File: config.mk
export PLATFORM = asap7
export DESIGN_NAME = ps2_rx_frame
export DESIGN_NICKNAME = d
export VERILOG_FILES = /design/src/rtl/ps2_rx_frame_pkg.sv /design/src/rtl/ps2_edge_filter.sv /design/src/rtl/ps2_rx_frame.sv
export SDC_FILE = /design/constraint.sdc
export NUM_CORES = 1
export LEC_CHECK = 0
export ABC_AREA = 1
export ABC_CLOCK_PERIOD_IN_PS = 190
export BUFFER_PORTS_ARGS = -buffer_cell BUFx4_ASAP7_75t_R
export CAP_MARGIN = 25
export CORE_ASPECT_RATIO = 1.1
export CORE_MARGIN = 1.2
export CORE_UTILIZATION = 30
export CORNER = BC
export CTS_CLUSTER_DIAMETER = 10
export CTS_CLUSTER_SIZE = 10
export DETAILED_ROUTE_END_ITERATION = 12
export SETUP_SLACK_MARGIN = 5.0
export SYNTH_ARGS = -nofsm -noshare
export SYNTH_HDL_FRONTEND = slang
export SYNTH_HIERARCHICAL = 1
export SYNTH_MINIMUM_KEEP_SIZE = 0
export SYNTH_SLANG_ARGS = --single-unit
File: constraint.sdc
# times in ps, capacitances in fF
create_clock -name clock -period 190 [get_ports clock]
set_input_delay 9.5 -clock clock [delete_from_list [all_inputs] [get_ports clock]]
set_output_delay 9.5 -clock clock [all_outputs]
set_load 1 [all_outputs]
File: src/rtl/ps2_rx_frame_pkg.sv
// ps2_pkg: shared types and constants for the PS/2 receive front end.
package ps2_pkg;

    // Frame deserializer states
    typedef enum logic [1:0] {
        ST_IDLE   = 2'd0,
        ST_DATA   = 2'd1,
        ST_PARITY = 2'd2,
        ST_STOP   = 2'd3
    } ps2_state_t;

    localparam logic [7:0] PS2_EXT_PREFIX   = 8'hE0;
    localparam logic [7:0] PS2_BREAK_PREFIX = 8'hF0;
    localparam int         PS2_DATA_BITS    = 8;

endpackage

File: src/rtl/ps2_edge_filter.sv
// ps2_edge_filter: two-flop synchronizers on both PS/2 lines, a FILTER_LEN
// deglitcher on the clock line and a registered falling-edge strobe.
module ps2_edge_filter #(
    parameter int FILTER_LEN = 4
) (
    input  logic clock,
    input  logic reset,
    input  logic ps2_clk,
    input  logic ps2_dat,
    output logic clk_fall,
    output logic dat_sync
);
    import ps2_pkg::*;

    localparam int CW = $clog2(FILTER_LEN + 1);

    logic          clk_s1, clk_s2;
    logic          dat_s1, dat_s2;
    logic          clk_filt;
    logic [CW-1:0] run_cnt;

    // Synchronize both lines; idle-high lines reset to 1 so no edge fires after reset
    always_ff @(posedge clock or negedge reset) begin
        if (!reset) begin
            clk_s1 <= 1'b1;
            clk_s2 <= 1'b1;
            dat_s1 <= 1'b1;
            dat_s2 <= 1'b1;
        end else begin
            clk_s1 <= ps2_clk;
            clk_s2 <= clk_s1;
            dat_s1 <= ps2_dat;
            dat_s2 <= dat_s1;
        end
    end

    // Flip the filtered clock only after FILTER_LEN samples disagree with it in a row
    always_ff @(posedge clock or negedge reset) begin
        if (!reset) begin
            clk_filt <= 1'b1;
            run_cnt  <= '0;
            clk_fall <= 1'b0;
        end else begin
            clk_fall <= 1'b0;
            if (clk_s2 == clk_filt) begin
                run_cnt <= '0;
            end else if (run_cnt == CW'(FILTER_LEN - 1)) begin
                clk_filt <= clk_s2;
                run_cnt  <= '0;
                // old level high means this flip is a 1->0 transition
                clk_fall <= clk_filt;
            end else begin
                run_cnt <= run_cnt + 1'b1;
            end
        end
    end

    assign dat_sync = dat_s2;

endmodule

File: src/rtl/ps2_rx_frame.sv
// ps2_rx_frame: PS/2 device-to-host frame receiver. Emits one byte per good
// frame, with parity / framing / timeout error pulses.
// Optional feature macro: PS2_RX_BREAK_DECODE_EN adds E0/F0 prefix decoding
// and the key_code / key_ext / key_release / key_valid outputs.
module ps2_rx_frame
    import ps2_pkg::*;
#(
    parameter int FILTER_LEN     = 4,
    parameter int TIMEOUT_CYCLES = 100000
) (
    input  logic       clock,
    input  logic       reset,
    input  logic       PS2_CLK,
    input  logic       PS2_DAT,
    output logic [7:0] scan_code,
    output logic       scan_valid,
    output logic       parity_err,
`ifdef PS2_RX_BREAK_DECODE_EN
    output logic       frame_err,
    output logic [7:0] key_code,
    output logic       key_ext,
    output logic       key_release,
    output logic       key_valid
`else
    output logic       frame_err
`endif
);

    localparam int TW = $clog2(TIMEOUT_CYCLES + 1);

    logic                     clk_fall;
    logic                     dat_sync;
    ps2_state_t               state;
    logic [2:0]               bit_cnt;
    logic [PS2_DATA_BITS-1:0] shreg;
    logic                     par_bit;
    logic [TW-1:0]            tcnt;
    logic                     timeout;

    ps2_edge_filter #(.FILTER_LEN(FILTER_LEN)) u_filt (
        .clock    (clock),
        .reset    (reset),
        .ps2_clk  (PS2_CLK),
        .ps2_dat  (PS2_DAT),
        .clk_fall (clk_fall),
        .dat_sync (dat_sync)
    );

    assign timeout = (state != ST_IDLE) && !clk_fall && (tcnt == TW'(TIMEOUT_CYCLES));

    // Inter-edge watchdog: cleared by every edge, frozen at zero while idle
    always_ff @(posedge clock or negedge reset) begin
        if (!reset) begin
            tcnt <= '0;
        end else if (clk_fall || state == ST_IDLE || timeout) begin
            tcnt <= '0;
        end else begin
            tcnt <= tcnt + 1'b1;
        end
    end

    // Frame FSM; all result pulses are registered and mutually exclusive
    always_ff @(posedge clock or negedge reset) begin
        if (!reset) begin
            state      <= ST_IDLE;
            bit_cnt    <= '0;
            shreg      <= '0;
            par_bit    <= 1'b0;
            scan_code  <= 8'h00;
            scan_valid <= 1'b0;
            parity_err <= 1'b0;
            frame_err  <= 1'b0;
        end else begin
            scan_valid <= 1'b0;
            parity_err <= 1'b0;
            frame_err  <= 1'b0;
            if (clk_fall) begin
                case (state)
                    ST_IDLE: begin
                        // a high "start" bit is a line glitch, silently ignored
                        if (!dat_sync) begin
                            state   <= ST_DATA;
                            bit_cnt <= '0;
                        end
                    end
                    ST_DATA: begin
                        shreg   <= {dat_sync, shreg[PS2_DATA_BITS-1:1]};
                        bit_cnt <= bit_cnt + 1'b1;
                        if (bit_cnt == 3'(PS2_DATA_BITS - 1))
                            state <= ST_PARITY;
                    end
                    ST_PARITY: begin
                        par_bit <= dat_sync;
                        state   <= ST_STOP;
                    end
                    default: begin
                        // framing error takes precedence over parity
                        if (!dat_sync) begin
                            frame_err <= 1'b1;
                        end else if (!(^{shreg, par_bit})) begin
                            parity_err <= 1'b1;
                        end else begin
                            scan_code  <= shreg;
                            scan_valid <= 1'b1;
                        end
                        state <= ST_IDLE;
                    end
                endcase
            end else if (timeout) begin
                frame_err <= 1'b1;
                state     <= ST_IDLE;
            end
        end
    end

`ifdef PS2_RX_BREAK_DECODE_EN
    logic ext_flag, rel_flag;

    // Fold E0/F0 prefixes into sticky flags attached to the next plain byte
    always_ff @(posedge clock or negedge reset) begin
        if (!reset) begin
            ext_flag    <= 1'b0;
            rel_flag    <= 1'b0;
            key_code    <= 8'h00;
            key_ext     <= 1'b0;
            key_release <= 1'b0;
            key_valid   <= 1'b0;
        end else begin
            key_valid <= 1'b0;
            if (parity_err || frame_err) begin
                ext_flag <= 1'b0;
                rel_flag <= 1'b0;
            end else if (scan_valid) begin
                if (scan_code == PS2_EXT_PREFIX) begin
                    ext_flag <= 1'b1;
                end else if (scan_code == PS2_BREAK_PREFIX) begin
                    rel_flag <= 1'b1;
                end else begin
                    key_code    <= scan_code;
                    key_ext     <= ext_flag;
                    key_release <= rel_flag;
                    key_valid   <= 1'b1;
                    ext_flag    <= 1'b0;
                    rel_flag    <= 1'b0;
                end
            end
        end
    end
`endif

endmodule

==> impl_metrics.csv <==
group,metric,value,unit
power,swShare,39.1,%
die,start_util,30.7,%
job,maxCapViolations,0,
global_routing,use_m3,8.56,%
placement,hpwl,479,um
cts,cts_buffers,5,
placement,pre_cts_ws,-5.71,ps
routing,vias,2587,
synth,yosys_warnings,33,
die,dieArea,201,um^2
timing,worst_pin_slew,148,ps
finish,drive_gt1_share,29.3,%
die,ioPinCount,15,
global_routing,grt_max_degree,47,
global_routing,grtUsageTotal,4.11,%
power,clkPwrFrac,30.9,%
worst_setup_path,critical_path_class,"reg2reg",
worst_setup_path,critPathLaunchType,"register",
timing,max_freq,5.08,GHz
timing,fin_ws,-6.68,ps
finish,final_util,38.7,%
cts,cts_sinks,51,
synth,synthAdderAreaFrac,0,%
die,coreArea,136,um^2
timing,grt_setup_unrepaired,"yes",
routing,wl_m3,333,um
placement,place_congestion,0.509,
routing,dr.first_iter.drc_count,83,
worst_setup_path,critPathRequiredTime,222,ps
timing,maxSlewViolCount,0,
outcome,status,"finished, violations left",
timing,max_slew_margin,53.8,%
power,p_sw,318,uW
finish,insertedDiodeCount,0,
power,leakage,27.6,nW
worst_setup_path,crit_fanout,4,
power,p_per_area,15400,nW/um^2
synth,synth-compound-area-share,11.8,%
routing,remaining_drc_errors,0,
cts,cts_max_path_buffers,2,
outcome,violations,"negative setup slack",
cts,cts_tree,"built",
power,power_frac_seq,38.6,%
synth,ys_seq_elements,51,
finish,final_common_cell,"INVx1",
placement,portBuffers,14,
global_routing,first_global_vias,2463,
synth,synth_comb_area_leader,"simple AND/OR/NAND/NOR gates",
timing,final-setup-viol-count,8,
routing,m2Wirelength,260,um
timing,min_period,197,ps
global_routing,busiest_layer,"M2",
finish,fin_area,52.6,um^2
worst_setup_path,crit_arrival,228,ps
routing,dr.pass1.iters,3,
routing,vias_per_cell,5.22,
cts,insertion_delay,45,ps
timing,period_share,104,%
synth,syn_area,41.7,um^2
finish,layout_common_cells,"INVx1, DFFASRHQNx1, TIEHIx1, NOR2x1, BUFx3",
global_routing,grt_pass1_wl,1080,um
synth,synth_xor_area_share,5.46,%
finish,syn2layout_area_growth,26.2,%
cts,clkTransAtPathRegs,23,ps
global_routing,grt_overflow,0,
die,die_y,14.8,um
synth,syn_inst,295,
routing,wl_m4,35,um
worst_hold_path,hold_path_class,"in2async",
timing,fin_skew,4.06,ps
synth,synth_cell_types,29,
global_routing,grt_use_m2,9.15,%
die,die_w,13.6,um
power,comb_power_share,30.5,%
routing,wl_per_cell,1.28,um
global_routing,grtUsagem4,1.32,%
worst_setup_path,cp-end-kind,"register",
power,ir_worst_vdd,0.00568,V
power,internal_power,494,uW
routing,drt_wl_total,636,um
finish,fill_cells,639,
routing,final_antenna_net_count,0,
cts,root_buffer,"BUFx4",
synth,seq_area_frac_synth,46.4,%
die,row_count,45,
synth,synthSimpleGateAreaFrac,28.3,%
timing,setup_tns,-33.7,ps
timing,hold_viol,0,
finish,layout.nets,409,
cts,htreeDepth,2,
synth,synth.avg_cell_area,0.141,um^2
placement,postPlaceCellArea,49.9,um^2
## power by group through the flow
stage	sequential (mW)	clock, mW	combinational [mW]
6_report	0.314	0.251	0.247
5_1_grt	0.316	0.270	0.262
4_1_cts	0.314	0.259	0.244
3_5_place_dp	0.323	0	0.238
3_3_place_gp	0.322	0	0.235
2_1_floorplan	0.326	0	0.189
## area by class of cell
type                       instances  area (um^2)  share of cell area, %
clock buffer                       6        0.744                   1.41
clock inverter                     2        0.423                  0.804
inverter                          59         2.65                   5.04
multi-input combinational        177         19.2                   36.4
sequential                        51         19.3                   36.8
tap                               90         2.62                   4.99
tie                               51         2.23                   4.24
timing repair buffer              60         5.44                   10.3
## per-layer routing
metal  vias to the layer above  share of wire, %
M2                        1456                41
M3                          50                52
M4                           9               5.5
M6                           0                 0
M5                           0               1.1
M7                           -                 0
M1                        1072                 -
## registers in the layout, summed over array words and instances (netlist names), 2 cells and up
signal	flops
tcnt	17
scan_code	8
shreg	8
bit_cnt	3
u_filt/run_cnt	3
state	2
## synthesized netlist by cell type
cell type     n  area [um^2]
OA21x2        3        0.306
INVx3         1       0.0729
AOI221x1      1        0.204
NAND2x2      15         2.19
AND4x2        1        0.117
AND2x2        9        0.787
TIEHIx1       2       0.0875
DFFASRHQNx1  51         19.3
OAI21x1      16         1.87
XOR2x2        7         1.12
NAND2x1      23         2.01
AOI22x1       1        0.146
XNOR2x2       5        0.802
AND4x1        4        0.408
NOR2x2        3        0.437
NOR3x1        2        0.321
AO32x1        1        0.117
AO21x1       14         1.22
XOR2x1        2        0.350
INVx1        57         2.49
OR4x1         2        0.204
INVx2         1       0.0583
BUFx3         2        0.175
BUFx12f       1        0.262
NOR2x1       35         3.06
AOI21x1       9         1.05
BUFx2         3        0.219
AND3x1       22         1.92
NAND3x1       2        0.321
## what timing repair did
| item | 4_1_cts | 5_1_grt |
|---|---|---|
| pin swaps | 10 | 4 |
| resized for setup | 1 | 1 |
| endpoints found under the hold margin | 53 | 2 |
| hold buffers | 11 | 2 |
| setup endpoints to repair | 11 | 10 |
| setup buffers | 3 | 3 |
## kinds of logic after synthesis
family | after synthesis
AND/OR/NAND/NOR | 118
buffers and inverters | 65
flip-flops | 51
AO/OA/AOI/OAI | 45
XOR/XNOR | 14
other | 2
## critical path, stage by stage (launching register included)
cell and delay [ps]:
DFFASRHQNx1 47, XOR2x2 30, XOR2x2 30, XOR2x1 19, NAND2x1 9, AOI21x1 14, BUFx6f 18, NAND2x2 8
NAND2x2 7
## final timing paths
path | cells after the start | slack, ps | from | to
setup / recovery | 8 | -7 | par_bit$_DFFE_PN0P_ | scan_code[2]$_DFFE_PN0P_
hold / removal | 5 | 13 | reset | u_filt/clk_s1$_DFF_PN1_
setup reg to reg | 8 | -7 | par_bit$_DFFE_PN0P_ | scan_code[2]$_DFFE_PN0P_
hold reg to reg | 1 | 31 | u_filt/dat_s1$_DFF_PN1_ | u_filt/dat_sync$_DFF_PN1_
max in group asynchronous | 5 | 118 | reset | tcnt[4]$_DFF_PN0_
min in group clock | 5 | 14 | PS2_CLK | u_filt/clk_s1$_DFF_PN1_
## through the flow
stage                     hold WS, ps  cells  total power [mW]
after floorplan                 -16.3    344             0.514
after global placement           15.8    469             0.557
after detailed placement         15.8    469             0.561
after CTS                       0.732    491             0.817
after global routing             11.5    496             0.849
final                            13.3    496             0.813
Power figures use the tool's default switching activity.
